===== src/rtl/uart_arbiter_if.sv =====
// ---------------------------------------------------------------------------
// uart_arbiter_if
//
// Bundles the two signal groups of the UART arbiter:
//   - per-thread request side (thr_*): requests from the core's hardware
//     threads and the completion/return path back to them;
//   - MMIO side (mmio_*): a simple req/ack register bus to the UART slave.
//
// Modports:
//   master : the arbiter's view (takes thread requests, masters the MMIO bus)
//   slave  : the environment's view (threads + UART register slave)
//
// Signals:
//   thr_req    [NUM_THREADS]   per-thread request, held until thr_done
//   thr_op     [NUM_THREADS]   0 = read byte, 1 = write byte
//   thr_wdata  [8*NUM_THREADS] write byte of thread i at [8i+7:8i]
//   thr_done   [NUM_THREADS]   one-hot, one-cycle completion pulse
//   thr_rdata  [8]             read byte, valid with thr_done
//   thr_err    [1]             timeout flag, valid with thr_done
//   mmio_req / mmio_we / mmio_addr[2] / mmio_wdata[8]  access request
//   mmio_rdata[8] / mmio_ack   access response
// ---------------------------------------------------------------------------
interface uart_arbiter_if #(
    parameter int NUM_THREADS = 4
);
    logic [NUM_THREADS-1:0]   thr_req;
    logic [NUM_THREADS-1:0]   thr_op;
    logic [8*NUM_THREADS-1:0] thr_wdata;
    logic [NUM_THREADS-1:0]   thr_done;
    logic [7:0]               thr_rdata;
    logic                     thr_err;

    logic                     mmio_req;
    logic                     mmio_we;
    logic [1:0]               mmio_addr;
    logic [7:0]               mmio_wdata;
    logic [7:0]               mmio_rdata;
    logic                     mmio_ack;

    modport master (
        input  thr_req, thr_op, thr_wdata, mmio_rdata, mmio_ack,
        output thr_done, thr_rdata, thr_err,
               mmio_req, mmio_we, mmio_addr, mmio_wdata
    );

    modport slave (
        output thr_req, thr_op, thr_wdata, mmio_rdata, mmio_ack,
        input  thr_done, thr_rdata, thr_err,
               mmio_req, mmio_we, mmio_addr, mmio_wdata
    );
endinterface


===== src/rtl/uart_arbiter.sv =====
// ---------------------------------------------------------------------------
// uart_arbiter
//
// Shares the single memory-mapped host UART among NUM_THREADS hardware
// threads. One thread is granted at a time in round-robin order and the
// arbiter then runs the full flag handshake on the UART byte registers:
//   read : poll rd-valid (0x01) until bit0 = 1, read rd data (0x00),
//          write 0x00 to rd-valid;
//   write: poll wr-to-host (0x03) until bit0 = 0, write wr data (0x02),
//          write 0x01 to wr-to-host.
//
// Ports:
//   clk  : clock
//   rst  : synchronous active-high reset
//   bus  : uart_arbiter_if.master (thread request side + MMIO master side)
//
// Parameters:
//   NUM_THREADS : number of requesting threads (2..8)
//   POLL_LIMIT  : polls per operation before timeout (timeout build only)
//
// Build option:
//   UART_ARB_TIMEOUT_EN : when defined, a flag poll that is still not ready
//   on poll number POLL_LIMIT ends the operation with thr_err = 1 and
//   thr_rdata = 0. When undefined, polling continues indefinitely and
//   thr_err stays 0.
// ---------------------------------------------------------------------------
module uart_arbiter #(
    parameter int NUM_THREADS = 4,
    parameter int POLL_LIMIT  = 255
) (
    input  logic           clk,
    input  logic           rst,
    uart_arbiter_if.master bus
);

    localparam int IDX_W = (NUM_THREADS > 1) ? $clog2(NUM_THREADS) : 1;

    localparam logic [1:0] ADDR_RD_DATA    = 2'd0;
    localparam logic [1:0] ADDR_RD_VALID   = 2'd1;
    localparam logic [1:0] ADDR_WR_DATA    = 2'd2;
    localparam logic [1:0] ADDR_WR_TO_HOST = 2'd3;

    localparam logic [7:0] POLL_LAST = 8'(POLL_LIMIT - 1);

`ifdef UART_ARB_TIMEOUT_EN
    localparam bit TIMEOUT_EN = 1'b1;
`else
    localparam bit TIMEOUT_EN = 1'b0;
`endif

    typedef enum logic [2:0] {
        IDLE    = 3'd0,
        RD_POLL = 3'd1,
        RD_DATA = 3'd2,
        RD_CLR  = 3'd3,
        WR_POLL = 3'd4,
        WR_DATA = 3'd5,
        WR_SET  = 3'd6,
        DONE    = 3'd7
    } state_t;

    state_t                 state;
    logic [IDX_W-1:0]       rr_ptr;
    logic [IDX_W-1:0]       win_idx;
    logic                   win_op;
    logic [7:0]             win_wdata;
    logic [7:0]             rd_byte;
    logic [7:0]             poll_cnt;

    logic                   mmio_req_r;
    logic                   mmio_we_r;
    logic [1:0]             mmio_addr_r;
    logic [7:0]             mmio_wdata_r;

    logic [NUM_THREADS-1:0] done_r;
    logic [7:0]             rdata_r;
    logic                   err_r;

    logic [IDX_W-1:0]       pick_idx;
    logic                   poll_timeout;
    logic                   acc_we;
    logic [1:0]             acc_addr;
    logic [7:0]             acc_wdata;

    // First requesting thread at or after ptr, wrapping modulo NUM_THREADS.
    // Scanning from the far end lets the closest candidate overwrite.
    function automatic logic [IDX_W-1:0] rr_pick(
        input logic [NUM_THREADS-1:0] req,
        input logic [IDX_W-1:0]       ptr
    );
        logic [IDX_W-1:0] pick;
        int               idx;
        pick = ptr;
        for (int k = NUM_THREADS - 1; k >= 0; k--) begin
            idx = (int'(ptr) + k) % NUM_THREADS;
            if (req[IDX_W'(idx)]) begin
                pick = IDX_W'(idx);
            end
        end
        return pick;
    endfunction

    function automatic logic [IDX_W-1:0] next_idx(input logic [IDX_W-1:0] i);
        return IDX_W'((int'(i) + 1) % NUM_THREADS);
    endfunction

    function automatic logic [7:0] byte_of(
        input logic [8*NUM_THREADS-1:0] v,
        input logic [IDX_W-1:0]         i
    );
        logic [7:0] b;
        b = 8'h00;
        for (int t = 0; t < NUM_THREADS; t++) begin
            if (IDX_W'(t) == i) begin
                b = v[8*t +: 8];
            end
        end
        return b;
    endfunction

    function automatic logic [NUM_THREADS-1:0] onehot(input logic [IDX_W-1:0] i);
        return NUM_THREADS'(1) << i;
    endfunction

    // Poll counter saturates instead of wrapping.
    function automatic logic [7:0] sat_inc(input logic [7:0] c);
        return (c == 8'hFF) ? c : c + 8'd1;
    endfunction

    assign pick_idx     = rr_pick(bus.thr_req, rr_ptr);
    assign poll_timeout = TIMEOUT_EN && (poll_cnt == POLL_LAST);

    // Register access that belongs to each handshake step.
    always_comb begin
        acc_we    = 1'b0;
        acc_addr  = ADDR_RD_VALID;
        acc_wdata = 8'h00;
        case (state)
            RD_POLL: begin
                acc_addr = ADDR_RD_VALID;
            end
            RD_DATA: begin
                acc_addr = ADDR_RD_DATA;
            end
            RD_CLR: begin
                acc_we    = 1'b1;
                acc_addr  = ADDR_RD_VALID;
                acc_wdata = 8'h00;
            end
            WR_POLL: begin
                acc_addr = ADDR_WR_TO_HOST;
            end
            WR_DATA: begin
                acc_we    = 1'b1;
                acc_addr  = ADDR_WR_DATA;
                acc_wdata = win_wdata;
            end
            WR_SET: begin
                acc_we    = 1'b1;
                acc_addr  = ADDR_WR_TO_HOST;
                acc_wdata = 8'h01;
            end
            default: begin
            end
        endcase
    end

    always_ff @(posedge clk) begin
        if (rst) begin
            state        <= IDLE;
            rr_ptr       <= '0;
            win_idx      <= '0;
            win_op       <= 1'b0;
            win_wdata    <= 8'h00;
            rd_byte      <= 8'h00;
            poll_cnt     <= 8'h00;
            mmio_req_r   <= 1'b0;
            mmio_we_r    <= 1'b0;
            mmio_addr_r  <= 2'd0;
            mmio_wdata_r <= 8'h00;
            done_r       <= '0;
            rdata_r      <= 8'h00;
            err_r        <= 1'b0;
        end else begin
            done_r <= '0;
            case (state)
                IDLE: begin
                    if (|bus.thr_req) begin
                        win_idx   <= pick_idx;
                        win_op    <= bus.thr_op[pick_idx];
                        win_wdata <= byte_of(bus.thr_wdata, pick_idx);
                        rr_ptr    <= next_idx(pick_idx);
                        state     <= bus.thr_op[pick_idx] ? WR_POLL : RD_POLL;
                    end
                end

                // thr_done/rdata/err were loaded on entry, so they are
                // visible exactly for this one cycle.
                DONE: begin
                    rdata_r  <= 8'h00;
                    err_r    <= 1'b0;
                    poll_cnt <= 8'h00;
                    state    <= IDLE;
                end

                default: begin
                    // Request is low for at least one cycle between accesses:
                    // it drops at the ack edge and is re-raised one edge later.
                    if (!mmio_req_r) begin
                        mmio_req_r   <= 1'b1;
                        mmio_we_r    <= acc_we;
                        mmio_addr_r  <= acc_addr;
                        mmio_wdata_r <= acc_wdata;
                    end else if (bus.mmio_ack) begin
                        mmio_req_r <= 1'b0;
                        case (state)
                            RD_POLL: begin
                                if (bus.mmio_rdata[0]) begin
                                    state <= RD_DATA;
                                end else if (poll_timeout) begin
                                    done_r  <= onehot(win_idx);
                                    rdata_r <= 8'h00;
                                    err_r   <= 1'b1;
                                    state   <= DONE;
                                end else begin
                                    poll_cnt <= sat_inc(poll_cnt);
                                end
                            end
                            RD_DATA: begin
                                rd_byte <= bus.mmio_rdata;
                                state   <= RD_CLR;
                            end
                            WR_POLL: begin
                                if (!bus.mmio_rdata[0]) begin
                                    state <= WR_DATA;
                                end else if (poll_timeout) begin
                                    done_r  <= onehot(win_idx);
                                    rdata_r <= 8'h00;
                                    err_r   <= 1'b1;
                                    state   <= DONE;
                                end else begin
                                    poll_cnt <= sat_inc(poll_cnt);
                                end
                            end
                            WR_DATA: begin
                                state <= WR_SET;
                            end
                            RD_CLR, WR_SET: begin
                                done_r  <= onehot(win_idx);
                                rdata_r <= win_op ? 8'h00 : rd_byte;
                                err_r   <= 1'b0;
                                state   <= DONE;
                            end
                            default: begin
                                state <= IDLE;
                            end
                        endcase
                    end
                end
            endcase
        end
    end

    assign bus.mmio_req   = mmio_req_r;
    assign bus.mmio_we    = mmio_we_r;
    assign bus.mmio_addr  = mmio_addr_r;
    assign bus.mmio_wdata = mmio_wdata_r;
    assign bus.thr_done   = done_r;
    assign bus.thr_rdata  = rdata_r;
    assign bus.thr_err    = err_r;

endmodule


===== src/flat_wrapper.sv =====
// flat-port wrapper written by rule: the top's interface ports become plain ports
module uart_arbiter_flat 
#(
    parameter int NUM_THREADS = 4,
    parameter int POLL_LIMIT  = 255
)
  (clk, rst, bus_thr_req, bus_thr_op, bus_thr_wdata, bus_mmio_rdata, bus_mmio_ack, bus_thr_done, bus_thr_rdata, bus_thr_err, bus_mmio_req, bus_mmio_we, bus_mmio_addr, bus_mmio_wdata);
  uart_arbiter_if #(.NUM_THREADS(NUM_THREADS)) bus_i ();
  input  logic clk;
  input  logic rst;
  input wire logic [$bits(bus_i.thr_req)-1:0] bus_thr_req;
  input wire logic [$bits(bus_i.thr_op)-1:0] bus_thr_op;
  input wire logic [$bits(bus_i.thr_wdata)-1:0] bus_thr_wdata;
  input wire logic [$bits(bus_i.mmio_rdata)-1:0] bus_mmio_rdata;
  input wire logic [$bits(bus_i.mmio_ack)-1:0] bus_mmio_ack;
  output wire logic [$bits(bus_i.thr_done)-1:0] bus_thr_done;
  output wire logic [$bits(bus_i.thr_rdata)-1:0] bus_thr_rdata;
  output wire logic [$bits(bus_i.thr_err)-1:0] bus_thr_err;
  output wire logic [$bits(bus_i.mmio_req)-1:0] bus_mmio_req;
  output wire logic [$bits(bus_i.mmio_we)-1:0] bus_mmio_we;
  output wire logic [$bits(bus_i.mmio_addr)-1:0] bus_mmio_addr;
  output wire logic [$bits(bus_i.mmio_wdata)-1:0] bus_mmio_wdata;
  assign bus_i.thr_req = bus_thr_req;
  assign bus_i.thr_op = bus_thr_op;
  assign bus_i.thr_wdata = bus_thr_wdata;
  assign bus_i.mmio_rdata = bus_mmio_rdata;
  assign bus_i.mmio_ack = bus_mmio_ack;
  assign bus_thr_done = bus_i.thr_done;
  assign bus_thr_rdata = bus_i.thr_rdata;
  assign bus_thr_err = bus_i.thr_err;
  assign bus_mmio_req = bus_i.mmio_req;
  assign bus_mmio_we = bus_i.mmio_we;
  assign bus_mmio_addr = bus_i.mmio_addr;
  assign bus_mmio_wdata = bus_i.mmio_wdata;
  uart_arbiter #(.NUM_THREADS(NUM_THREADS), .POLL_LIMIT(POLL_LIMIT)) u_core (.clk(clk), .rst(rst), .bus(bus_i));
endmodule

===== config.mk =====
export PLATFORM = ihp-sg13g2
export DESIGN_NAME = uart_arbiter_flat
export DESIGN_NICKNAME = d
export VERILOG_FILES = /design/src/rtl/uart_arbiter_if.sv /design/src/rtl/uart_arbiter.sv /design/src/flat_wrapper.sv
export SDC_FILE = /design/constraint.sdc
export NUM_CORES = 1
export LEC_CHECK = 0
export BUFFER_PORTS_ARGS = -buffer_cell sg13g2_buf_2
export CORE_MARGIN = 20
export CORE_UTILIZATION = 30
export CTS_CLUSTER_SIZE = 7
export DETAILED_ROUTE_END_ITERATION = 8
export GPL_TIMING_DRIVEN = 0
export PLACE_DENSITY = 0.55
export SLEW_MARGIN = 0
export SYNTH_ARGS = -nofsm -noshare
export SYNTH_HDL_FRONTEND = slang
export SYNTH_SLANG_ARGS = --single-unit
export TNS_END_PERCENT = 5

===== constraint.sdc =====
create_clock -name clk -period 1.3 [get_ports clk]
set_input_delay 0.26 -clock clk [delete_from_list [all_inputs] [get_ports clk]]
set_output_delay 0.26 -clock clk [all_outputs]
set_load 0.03 [all_outputs]

; Yosys cells after proc, flatten, opt, wreduce, memory -nomap -nowiden
; Cells that the tools add are included.
[totals]
output_inout_bits = 25
wordCells = 103
ff_bits = 49
[op_classes]
n_addsub = 4
n_reduce_logical = 18
n_bitwise = 5
muxes = 44
eq_ne = 13
n_lt_le_gt_ge = 5
shifts = 1
[op_table]
columns = cell, n
row1 = $mux W8, 8
row2 = $pmux W8 S2, 2
row3 = $mux W3, 6
row4 = $lt A2 B4 Y1 const B, 4
row5 = $mux W1, 15
row6 = $pmux W3 S5, 1
row7 = $eq A3 B3 Y1 const B, 4
row8 = $bmux W1 S2, 5
row9 = $mux W2, 4
row10 = $reduce_and A4 Y1, 2
row11 = $eq A3 B2 Y1 const B, 2
row12 = $pmux W2 S3, 1
row13 = $pmux W3 S2, 1
row14 = $reduce_bool A2 Y1, 3
row15 = $reduce_bool A3 Y1, 2
row16 = $reduce_or A2 Y1, 3
row17 = $reduce_or A6 Y1, 1
row18 = $not A1 Y1, 5
row19 = $reduce_and A5 Y1, 1
row20 = $add A2 B1 Y2 const B, 2
row21 = $add A2 B2 Y2 const B, 2
row22 = $eq A2 B2 Y1 const A, 2
row23 = $ne A4 B2 Y1 const B, 1
row24 = $ne A4 B4 Y1 const B, 1
row25 = 11 further kinds, 12

; Longest topological paths before layout
; Gate-level depths: netlist of run 1.
[logic_depth]
word_depth = 13
depth_mapped = 8

; Worst setup path before layout of run 1
; Ideal clock, no wire load.
[synth_timing]
kind = in2reg
start = input bus_thr_req[0]
end = register u_core.win_wdata[1]
path_slack_ns = 0.075
path_buffers = 2
cell_stages = 8
arrival_time_ns = 1.106
path_cell_list = buf_8 or2_1 a22oi_1 and3_1 buf_8 mux2_1 mux2_1 a21o_1
[synth_between]
elab_chain_cells = 12
elab_cells_between_ends = 26
[synth_lines]
columns = item, line
row1 = from (decl), flat_wrapper.sv:11  ; input wire logic [$bits(bus_i.thr_req)-1:0] bus_thr_req;
row2 = $bmux W1 S2, uart_arbiter.sv:96  ; if (req[IDX_W'(idx)]) begin
row3 = $mux W1 (not written as such) (2 in a row), uart_arbiter.sv:96
row4 = $mux W2 (4 in a row), uart_arbiter.sv:96
row5 = $logic_not A2 Y1, uart_arbiter.sv:114  ; if (IDX_W'(t) == i) begin
row6 = $mux W8 (4 in a row), uart_arbiter.sv:114
row7 = to (signal assigned), uart_arbiter.sv:191  ; win_wdata <= byte_of(bus.thr_wdata, pick_idx);
row8 = to (decl), uart_arbiter.sv:66  ; logic [7:0] win_wdata;
; Parallel ways exist; a longest one is shown, timed or not. The select of a mux whose other input is x is not followed.
; A chain may end at the register's enable or synchronous reset.

; Worst setup path after layout of run 1
[layout_timing]
start = register u_core.state[2]
end = register u_core.state[0]
[layout_between]
elab_chain_cells = 6
elab_cells_between_ends = 19
[layout_lines]
columns = item, line
row1 = from (decl), uart_arbiter.sv:62  ; state_t state;
row2 = from (signal assigned), uart_arbiter.sv:193  ; state <= bus.thr_op[pick_idx] ? WR_POLL : RD_POLL;
row3 = $eq A3 B2 Y1 / $eq A3 B3 Y1 (equally long branches), uart_arbiter.sv:216  ; case (state)
row4 = $reduce_or A2 Y1, uart_arbiter.sv:216
row5 = $pmux W3 S5, uart_arbiter.sv:216
row6 = $mux W3, uart_arbiter.sv:214  ; end else if (bus.mmio_ack) begin
row7 = $mux W3, uart_arbiter.sv:209  ; if (!mmio_req_r) begin
row8 = $pmux W3 S2, uart_arbiter.sv:186  ; case (state)
; Parallel ways exist; a longest one is shown, timed or not. The select of a mux whose other input is x is not followed.

==> results by group, run 1 <==
Placed design
  • Dpl hpwl: 8.82 mm
  • Routability Congestion: 0.568
  • Port bufs: 73
  • Dpl cell area: 5990 sq um
  • Dpl cells: 434
  • Pre-CTS WS: -413 ps

Pwr
  • Pwr/cell area: 780 nW/um^2
  • Tot Pwr: 4980 uW
  • Worst vdd ir: 0.0160 V
  • Leakage dissipation: 0.622 uW

Floorplanning
  • Row count: 33
  • Core area: 15900 sq um
  • Die W: 168 microns
  • Die height: 168 microns
  • # IOs: 76
  • Initial Util: 30.7%
  • Full die area: 28100 sq um
  • # Taps: 0

Timing
  • Max-fanout violation count: 0
  • Worst setup margin: 32.3 ps
  • Max-slew violation count: 0
  • Actual slew at the worst max-slew pin: 247 ps
  • Relative slew slack: 90.2%
  • Endpoints failing hold: 0
  • Clock Skews: 6.96 ps
  • Final setup vio count: 0
  • Fmax: 789 MHz
  • RSZ-0062 raised after global routing: true
  • Fin crit period: 1270 ps
  • Final period util: 97.5%

Worst setup path
  • Startpoint type of the worst setup path: flip-flop
  • CP Data Arrival Time: 1390 ps
  • Critical path type: flip-flop to flip-flop
  • Crit end category: flip-flop
  • Worst Reg-to-Reg Cells: 10
  • CP Data Required Time: 1420 ps
  • CP Max Fanout: 8

Layout
  • Cell area after layout: 6380 sq um
  • Final nets: 508
  • Layout area overhead: 30.8%
  • # diodes: 0
  • Layout Cells excl Fill: 455
  • Share of cells above drive strength 1: 25.9%

Global routing
  • Gr usage total: 5.50%
  • Largest net degree at the start of global routing: 9
  • Number of global-route vias before repair: 2700
  • Initial antenna violation count: 0
  • Grt Metal4 use: 0%
  • First-pass GRT wire length: 17.4 mm
  • Total grt overflow: 0
  • Metal3 global-route usage: 9.72%
  • Global routing Metal2 resource utilization: 12.6%
  • Most congested layer reported by global routing: Metal2

Logic synthesis
  • Synth area leaders: dfrbpq_1, a21oi_1, nand2_1
  • Mapped Area: 4880 sq um
  • Post-synthesis compound-gate area fraction: 16.8%
  • Netlist cell types: 32
  • Mapped Cells: 299
  • Seq/Total Area, Yosys: 48.2%
  • Simple-gate share of the synthesized area: 20.5%
  • Avg Inst Size Synth: 16.3 sq um
  • Synthesized flop and latch total: 48
  • Synth warn: 1
  • Mux share of post-synthesis cell area: 5.99%
  • Largest family of logic cells by synthesized area: simple AND/OR/NAND/NOR gates
  • XOR/XNOR Fraction of Synth Area: 0.595%
  • Post-synth top area cell: dfrbpq_1
  • Yosys top cell area share: 48.2%

Clocking
  • CTS tree: built
  • H-Tree Depth: 3
  • Clock-pin slew on the worst setup and hold paths: 50 ps
  • Root buffer cell: buf_4
  • CTS sink cnt: 48
  • Hold buffers post-CTS: 0
  • Skew-Pair Late Insertion Delay: 230 ps
  • CTS max path bufs: 2
  • CTS buffer count: 9

Routing
  • DR DRC count: 0
  • First-pass detailed-route iteration total: 4
  • Drt wl/cell: 24.4 microns
  • Total wire length: 11.1 mm
  • Initial drt markers: 95
  • Vias: 2484
  • Via density: 5.46
  • Post-route ant nets: 0

Run
  • Max Cap Viol: 0

Hold path
  • Hold crit path type: input port to flip-flop
  • Hold path depth: 3

Status
  • Status: finished clean
## repair_timing
| item | in CTS | in global routing |
|---|---|---|
| setup endpoints to repair | 44 | 30 |
| pin swaps | 10 | 16 |
| resized for setup | 21 | 13 |
| setup buffers | 10 | 5 |
## final cells by class
type | count | area [sq um]
Buffer | 17 | 245
Clock buffer | 9 | 131
Fill cell | 1023 | 9490
Inverter | 15 | 81.6
Multi-Input combinational cell | 214 | 2180
Sequential cell | 48 | 2360
Tie cell | 49 | 356
Timing Repair Buffer | 103 | 1030
## worst paths after layout
check | startpoint | endpoint | slack [ps]
worst max-delay path | u_core.state[2] | u_core.state[0] | 30
worst min-delay path | bus_mmio_rdata[1] | u_core.rd_byte[1] | 200
worst max register to register | u_core.state[2] | u_core.state[0] | 30
worst min register to register | u_core.bus.mmio_wdata[1] | u_core.bus.mmio_wdata[1] | 300
## cells in the final DEF (no fill, tap or decap), drive strengths merged, types with 3 or more instances in the layout
cell type / synthesis / final
nor2b: 9 / 9
a21o: 7 / 7
a22oi: 18 / 18
mux2: 14 / 14
and3: 3 / 3
nor3: 12 / 12
a21oi: 35 / 35
nor2: 28 / 28
nand3: 11 / 11
nand2: 35 / 35
nand4: 3 / 3
buf: 20 / 129
tiehi: 1 / 48
nand2b: 7 / 7
dfrbpq: 48 / 48
o21ai: 13 / 13
a221oi: 7 / 7
inv: 15 / 15
nor4: 3 / 3
or2: 4 / 4
## per-layer routing
layer | vias to the layer above | wire (microns)
Metal5 | - | 0
Metal4 | 0 | 77
Metal3 | 18 | 5450
Metal2 | 1114 | 5590
Metal1 | 1352 | -
## metrics by stage
stage	setup TNS, ps	util [%]	hold slack, ps
after floorplan	0	-	267
final	0	40.2	201
after CTS	-3.76	39.5	185
after global routing	-215	40.2	181
after global placement	-2550	37.1	285
after detailed placement	-10100	37.8	289
## synthesized netlist by cell type
cell type and number:
a22oi_1 18, nand2_1 35, buf_2 2, nand4_1 3, tielo 1, nor3_2 2
nor2b_1 9, nor2_1 28, mux2_1 14, a21o_1 7, xor2_1 1, nor3_1 10
tiehi 1, xnor2_1 1, nor4_2 1, buf_4 2, buf_16 2, o21ai_1 13
a21oi_1 35, nor4_1 2, nand2b_1 6, and2_1 2, or2_1 4, dfrbpq_1 48
buf_8 3, nand3_1 11, a221oi_1 7, and3_1 3, inv_1 15, nand2b_2 1
mux4_1 1, buf_1 11
## critical path, stage by stage, from the launching register on
cell and delay (ps):
dfrbpq_2 210, buf_16 80, buf_8 80, nor3_2 100, buf_2 140, a21oi_1 40
a22oi_1 150, buf_2 130, mux2_1 160, nand2b_1 40, a21oi_1 30
## flip-flops by register name (all words and copies together), names as in the netlist, 2 cells and up
signal	flops
u_core.state	3
u_core.win_idx	2
u_core.rr_ptr	2
u_core.bus.mmio_addr	2
u_core.bus.thr_rdata	8
u_core.rd_byte	8
u_core.win_wdata	8
u_core.bus.thr_done	4
u_core.bus.mmio_wdata	8
## cell families after synthesis
| group | after synthesis |
|---|---|
| AOI/OAI and AO/OA | 80 |
| other | 2 |
| muxes | 15 |
| buffers and inverters | 35 |
| xor gates and xnor gates | 2 |
| DFF | 48 |
| and+or+nand+nor | 117 |
## report_power, final
part	switching [uW]	internal, uW
Combinational	974	942
Sequential	125	2350
Clock	328	255
Note: power is estimated with default switching activity, not from simulation.
==> run 2: changes to the inputs <==
Settings changed: CTS_BUF_LIST from default to sg13g2_buf_2.
==> results by group, run 2 (synthesis gave the netlist of run 1 again) <==
Clocking
  • Clock-pin slew on the worst setup and hold paths: 80 ps (+30 ps)
  • CTS tree: built
  • CTS max path bufs: 2 (unchanged)
  • Hold buffers post-CTS: 0 (unchanged)
  • H-Tree Depth: 3 (unchanged)
  • CTS sink cnt: 48 (unchanged)
  • Skew-Pair Late Insertion Delay: 270 ps (+40 ps)
  • Root buffer cell: buf_2
  • CTS buffer count: 9 (unchanged)

Worst setup path
  • Worst Reg-to-Reg Cells: 10 (unchanged)
  • CP Cell Sequence: buf_8 > nor3_2 > nand2b_2 > buf_8 > buf_16 > a22oi_1 > buf_2 > mux2_1 > nand2b_1 > a21oi_2
  • CP Max Fanout: 8 (unchanged)
  • Worst r2r src: u_core.state[2]
  • Crit end category: flip-flop
  • Crit-path max cell delay: 230 ps (+20 ps)
  • FF-to-FF End: u_core.state[0]
  • Startpoint type of the worst setup path: flip-flop
  • R2r setup slk: 20 ps (about the same)
  • CP Data Required Time: 1460 ps (+40 ps)
  • CP dominant cell by count: buf_8
  • Critical path type: flip-flop to flip-flop
  • CP max-delay cell: dfrbpq_2
  • CP Data Arrival Time: 1440 ps (+50 ps)

Timing
  • Fin crit period: 1280 ps (+10.0 ps)
  • Endpoints failing hold: 0 (unchanged)
  • Actual slew at the worst max-slew pin: 246 ps (-0.952 ps)
  • Final setup vio count: 0 (unchanged)
  • Clock Skews: 12.2 ps (+5.25 ps)
  • Fmax: 783 MHz (-0.79%)
  • Relative slew slack: 90.2% (about the same)
  • RSZ-0062 raised after global routing: true
  • Final period util: 98.3% (+0.77 points)
  • Max-slew violation count: 0 (unchanged)
  • Max-fanout violation count: 0 (unchanged)
  • Setup_tns: 0 ps (unchanged)

Routing
  • DRT Metal2 WL: 5.55 mm (-0.68%)
  • First-pass detailed-route iteration total: 4 (unchanged)
  • Total wire length: 11.2 mm (+0.91%)
  • Metal3 routed WL: 5.41 mm (-0.81%)
  • Via density: 5.47 (+0.21%)
  • DR DRC count: 0 (unchanged)
  • Vias: 2522 (+1.5%)
  • Metal4 WL post-DR: 243 microns (+220%)
  • Post-route ant nets: 0 (unchanged)
  • Drt wl/cell: 24.3 microns (-0.40%)
  • Initial drt markers: 115 (+21%)

Layout
  • Final nets: 514 (+1.2%)
  • Multi-input logic area: 2180 sq um (+0.17%)
  • Fin util: 40.1% (-0.10 points)
  • Most common cell after layout, fill and taps aside: buf_2
  • # fillers: 1021 (-0.20%)
  • Most frequent cells in the layout: buf_2, tiehi, dfrbpq_1, a21oi_1, nand2_1
  • Layout area overhead: 30.5%
  • Sequential cell area: 2360 sq um (unchanged)
  • Share of cells above drive strength 1: 25.8% (-0.12 points)
  • # diodes: 0 (unchanged)

Placed design
  • Port bufs: 73 (unchanged)
  • Dpl hpwl: 8.82 mm (unchanged)
  • Routability Congestion: 0.568 (unchanged)

Floorplanning
  • Die height: 168 microns (unchanged)
  • Full die area: 28100 sq um (unchanged)
  • # IOs: 76 (unchanged)
  • Die W: 168 microns (unchanged)
  • Row count: 33 (unchanged)
  • # Taps: 0 (unchanged)
  • Core area: 15900 sq um (unchanged)
  • Initial Util: 30.7% (unchanged)

Global routing
  • Largest net degree at the start of global routing: 9 (unchanged)
  • Initial antenna violation count: 0 (unchanged)
  • First-pass GRT wire length: 17.4 mm (+0.21%)
  • Number of global-route vias before repair: 2727 (+1.0%)
  • Gr usage total: 5.52% (+0.028 points)
  • Total grt overflow: 0 (unchanged)

Pwr
  • Worst vdd ir: 0.0144 V (-9.9%)
  • Leakage dissipation: 0.623 uW (about the same)
  • Pwr/cell area: 770 nW/um^2 (-1.2%)
  • Tot Pwr: 4900 uW (-1.5%)

Status
  • Status: finished clean

Run
  • Max Cap Viol: 0 (unchanged)

Hold path
  • Hold crit path type: input port to flip-flop
  • Worst hold endpoint: u_core.rd_byte[1]
  • Hold path depth: 3 (unchanged)
  • Hold_sp: bus_mmio_rdata[1]
==> run 2: cell types whose count changed in the layout (fill, tap and decap cells not counted), sizes merged <==
cell / previous run / this run
buf: 129 / 135
==> run 2: worst max path at each step <==
| stage | startpoint | to |
|---|---|---|
| 2_1_floorplan | bus_thr_req[0] | u_core.win_wdata[1] |
| 3_3_place_gp | u_core.state[0] | u_core.bus.thr_rdata[4] |
| 3_5_place_dp | u_core.state[0] | u_core.bus.thr_rdata[5] |
| 4_1_cts | u_core.rr_ptr[1] | u_core.state[2] |
| 5_1_grt | u_core.rr_ptr[1] | u_core.state[2] |
| 6_report | u_core.state[2] | u_core.state[0] |
==> run 2: area by class of cell <==
cell class / count / share of cell area (%)
flip-flops and latches: 48 / 37.1
plain buffers: 18 / 3.62
clock buffers: 9 / 1.28
tie cells: 49 / 5.59
inverters: 15 / 1.28
multi-input cells: 214 / 34.3
repair buffers: 108 / 16.9
==> run 2: repair_timing <==
action / in CTS / in global routing
endpoints found under the setup margin: 44 / 35
pin swaps: 11 / 18
cloned: 0 / 0
setup buffers: 15 / 5
gates resized for setup: 19 / 14
==> run 2: critical path: cells and delay by family (launching register included) <==
family	cells	cell delay, ps
flip-flops	1	230
buffers and inverters	4	380
AND/OR/NAND/NOR	3	240
AO/OA/AOI/OAI	2	160
multiplexers	1	160
==> run 2: metal layers <==
metal	vias up	GRT usage (%)	share of wire [%]
Metal5	-	0	0.16
Metal4	2	0.146	2.2
Metal3	41	9.72	48
Metal2	1114	12.5	49
Metal1	1365	-	-
==> run 2: per-stage QoR <==
| step | setup WS, ps | cell area, sq um | cells | hold WS, ps |
|---|---|---|---|---|
| after floorplan | 74.8 | 5220 | 346 | 267 |
| after global placement | -168 | 5880 | 419 | 285 |
| after detailed placement | -413 | 5990 | 434 | 289 |
| after CTS | -36.4 | 6300 | 458 | 143 |
| after global routing | -60.3 | 6360 | 461 | 135 |
| final | 22.3 | 6360 | 461 | 167 |
==> run 2: power by group <==
group | total, uW | internal [uW] | switching (uW)
Clock | 456 | 138 | 317
Sequential | 2460 | 2340 | 128
Combinational | 1980 | 976 | 1010
Total | 4900 | 3450 | 1450
==> run 3: changes to the inputs <==
--- a/config.mk
+++ b/config.mk
@@ -14,3 +14,3 @@
 export GPL_TIMING_DRIVEN = 0
-export PLACE_DENSITY = 0.55
+export PLACE_DENSITY = 0.57
 export SLEW_MARGIN = 0
==> constraint.sdc (replaced) <==
create_clock -name clk -period 1.05 [get_ports clk]
set_input_delay 0.2625 -clock clk [delete_from_list [all_inputs] [get_ports clk]]
set_output_delay 0.2625 -clock clk [all_outputs]
set_load 0.03 [all_outputs]
==> results by group, run 3 (synthesis gave the netlist of run 1 again) <==
Routing
  • Total wire length: 11.3 mm (+0.95%)
  • DRT Metal2 WL: 5.56 mm (+0.18%)
  • Vias: 2542 (+0.79%)
  • Drt wl/cell: 23.7 microns (-2.6%)
  • DR DRC count: 0 (unchanged)
  • Metal4 WL post-DR: 174 microns (-28%)
  • Post-route ant nets: 0 (unchanged)
  • Metal3 routed WL: 5.59 mm (+3.4%)
  • Top sig layer: Metal4
  • Initial drt markers: 69 (-40%)
  • Via density: 5.32 (-2.8%)
  • First-pass detailed-route iteration total: 4 (unchanged)

Worst setup path
  • Crit-path max cell delay: 270 ps (+40 ps)
  • CP Data Required Time: 1210 ps (-250 ps)
  • Critical path type: flip-flop to flip-flop
  • CP Cell Sequence: buf_8 > nor2b_2 > o21ai_1 > and3_1 > buf_8 > mux4_1 > buf_1 > nand2_2 > a21oi_2
  • CP dominant cell by count: buf_8
  • FF-to-FF End: u_core.win_op
  • Worst r2r src: u_core.rr_ptr[1]
  • Startpoint type of the worst setup path: flip-flop
  • Crit end category: flip-flop
  • R2r setup slk: -220 ps (-240 ps)
  • Worst Reg-to-Reg Cells: 9 (-1)
  • CP Data Arrival Time: 1430 ps (about the same)
  • CP Max Fanout: 7 (-1)
  • CP max-delay cell: mux4_1

Clocking
  • CTS tree: built
  • Skew-Pair Late Insertion Delay: 270 ps (about the same)
  • Hold buffers post-CTS: 0 (unchanged)
  • CTS max path bufs: 2 (unchanged)
  • CTS sink cnt: 48 (unchanged)
  • Clock-pin slew on the worst setup and hold paths: 90 ps (about the same)
  • CTS buffer count: 9 (unchanged)
  • H-Tree Depth: 3 (unchanged)
  • Root buffer cell: buf_2

Status
  • Failing checks: setup timing
  • Status: finished, violations left

Layout
  • Final nets: 524 (+1.9%)
  • Share of cells above drive strength 1: 31.0% (+5.1 points)
  • Layout Cells excl Fill: 478 (+3.7%)
  • Most common cell after layout, fill and taps aside: buf_2
  • # diodes: 0 (unchanged)
  • Layout area overhead: 36.5%
  • Most frequent cells in the layout: buf_2, tiehi, dfrbpq_1, buf_1, nand2_1

Floorplanning
  • Row count: 33 (unchanged)
  • Initial Util: 30.7% (unchanged)
  • Die height: 168 microns (unchanged)
  • # Taps: 0 (unchanged)
  • Full die area: 28100 sq um (unchanged)
  • # IOs: 76 (unchanged)
  • Core area: 15900 sq um (unchanged)
  • Die W: 168 microns (unchanged)

Global routing
  • Gr usage total: 5.53% (+0.0070 points)
  • First-pass GRT wire length: 17.4 mm (about the same)
  • Number of global-route vias before repair: 2697 (-1.1%)
  • Initial antenna violation count: 0 (unchanged)
  • Largest net degree at the start of global routing: 9 (unchanged)
  • Total grt overflow: 0 (unchanged)

Timing
  • Max-slew violation count: 0 (unchanged)
  • Fin crit period: 1270 ps (-9.45 ps)
  • Fmax: 788 MHz (+0.74%)
  • Worst hold margin: 155 ps (-12.3 ps)
  • Clock Skews: 11.4 ps (-0.819 ps)
  • Max-fanout violation count: 0 (unchanged)
  • Actual slew at the worst max-slew pin: 213 ps (-33.2 ps)
  • Setup_tns: -4660 ps (-4660 ps)
  • Final period util: 121% (+23 points)
  • Worst setup margin: -218 ps (-241 ps)
  • Relative slew slack: 91.5% (+1.3 points)
  • RSZ-0062 raised after global routing: true
  • Endpoints failing hold: 0 (unchanged)
  • Final setup vio count: 38 (+38)

Placed design
  • Port bufs: 73 (unchanged)
  • Routability Congestion: 0.585 (+3.1%)
  • Dpl hpwl: 8.69 mm (-1.5%)
  • Dpl cells: 434 (unchanged)

Hold path
  • Hold path depth: 3 (unchanged)
  • Hold_sp: bus_mmio_rdata[1]
  • Hold crit path type: input port to flip-flop
  • Worst hold endpoint: u_core.rd_byte[1]

Run
  • Max Cap Viol: 0 (unchanged)

Pwr
  • Leakage dissipation: 0.607 uW (-2.5%)
  • Worst vdd ir: 0.0136 V (-5.6%)
  • Pwr/cell area: 966 nW/um^2 (+25%)
[run 3: per-layer routing]
metal	global-route usage, %	vias to the layer above
Metal5	0	-
Metal4	0	0
Metal3	9.83	34
Metal2	12.6	1121
Metal1	-	1387
[run 3: report_power, final]
group	internal (uW)	total, uW	switching [uW]
clock	296	707	410
sequential	2890	3060	167
combinational	1380	2660	1290
[run 3: area by class of cell]
class                      instances  area, sq um
buffer                            17          252
clock buffer                      16          145
fill                            1010         9210
inverter                          15         85.3
multi-input combinational        214         2240
sequential                        48         2360
tie                               49          356
timing repair buffer             119         1220
[run 3: what timing repair did]
| action | in CTS | in global routing |
|---|---|---|
| setup buffers | 23 | 8 |
| pin swaps | 35 | 23 |
| setup endpoints to repair | 47 | 48 |
| gates resized for setup | 45 | 18 |
[run 3: critical path, delay by kind of cell (launching register included)]
family,cells,cell delay [ps]
buffers and inverters,3,270
multiplexers,1,270
AND/OR/NAND/NOR,3,240
flip-flops,1,220
AO/OA/AOI/OAI,2,160
[run 3: worst max-delay path by stage]
stage	from	end	slack (ps)	cells after the start
floorplan	bus_thr_req[0]	u_core.win_wdata[1]	-160	8
global placement	u_core.state[0]	u_core.bus.thr_rdata[5]	-410	6
detailed placement	u_core.state[2]	u_core.state[2]	-630	10
CTS	u_core.rr_ptr[1]	u_core.win_op	-220	9
global route	u_core.rr_ptr[1]	u_core.win_op	-280	9
finish	u_core.rr_ptr[1]	u_core.win_op	-220	9
[run 3: per-stage QoR]
| step | worst slack (ps) | utilization, % | power, uW | instance area [sq um] |
|---|---|---|---|---|
| 2_1_floorplan | -159 | - | 4610 | 5250 |
| 3_3_place_gp | -410 | 37.3 | 5080 | 5910 |
| 3_5_place_dp | -633 | 38.0 | 5180 | 6020 |
| 4_1_cts | -217 | 41.4 | 6330 | 6570 |
| 5_1_grt | -278 | 42.0 | 6780 | 6660 |
| 6_report | -218 | 42.0 | 6430 | 6660 |
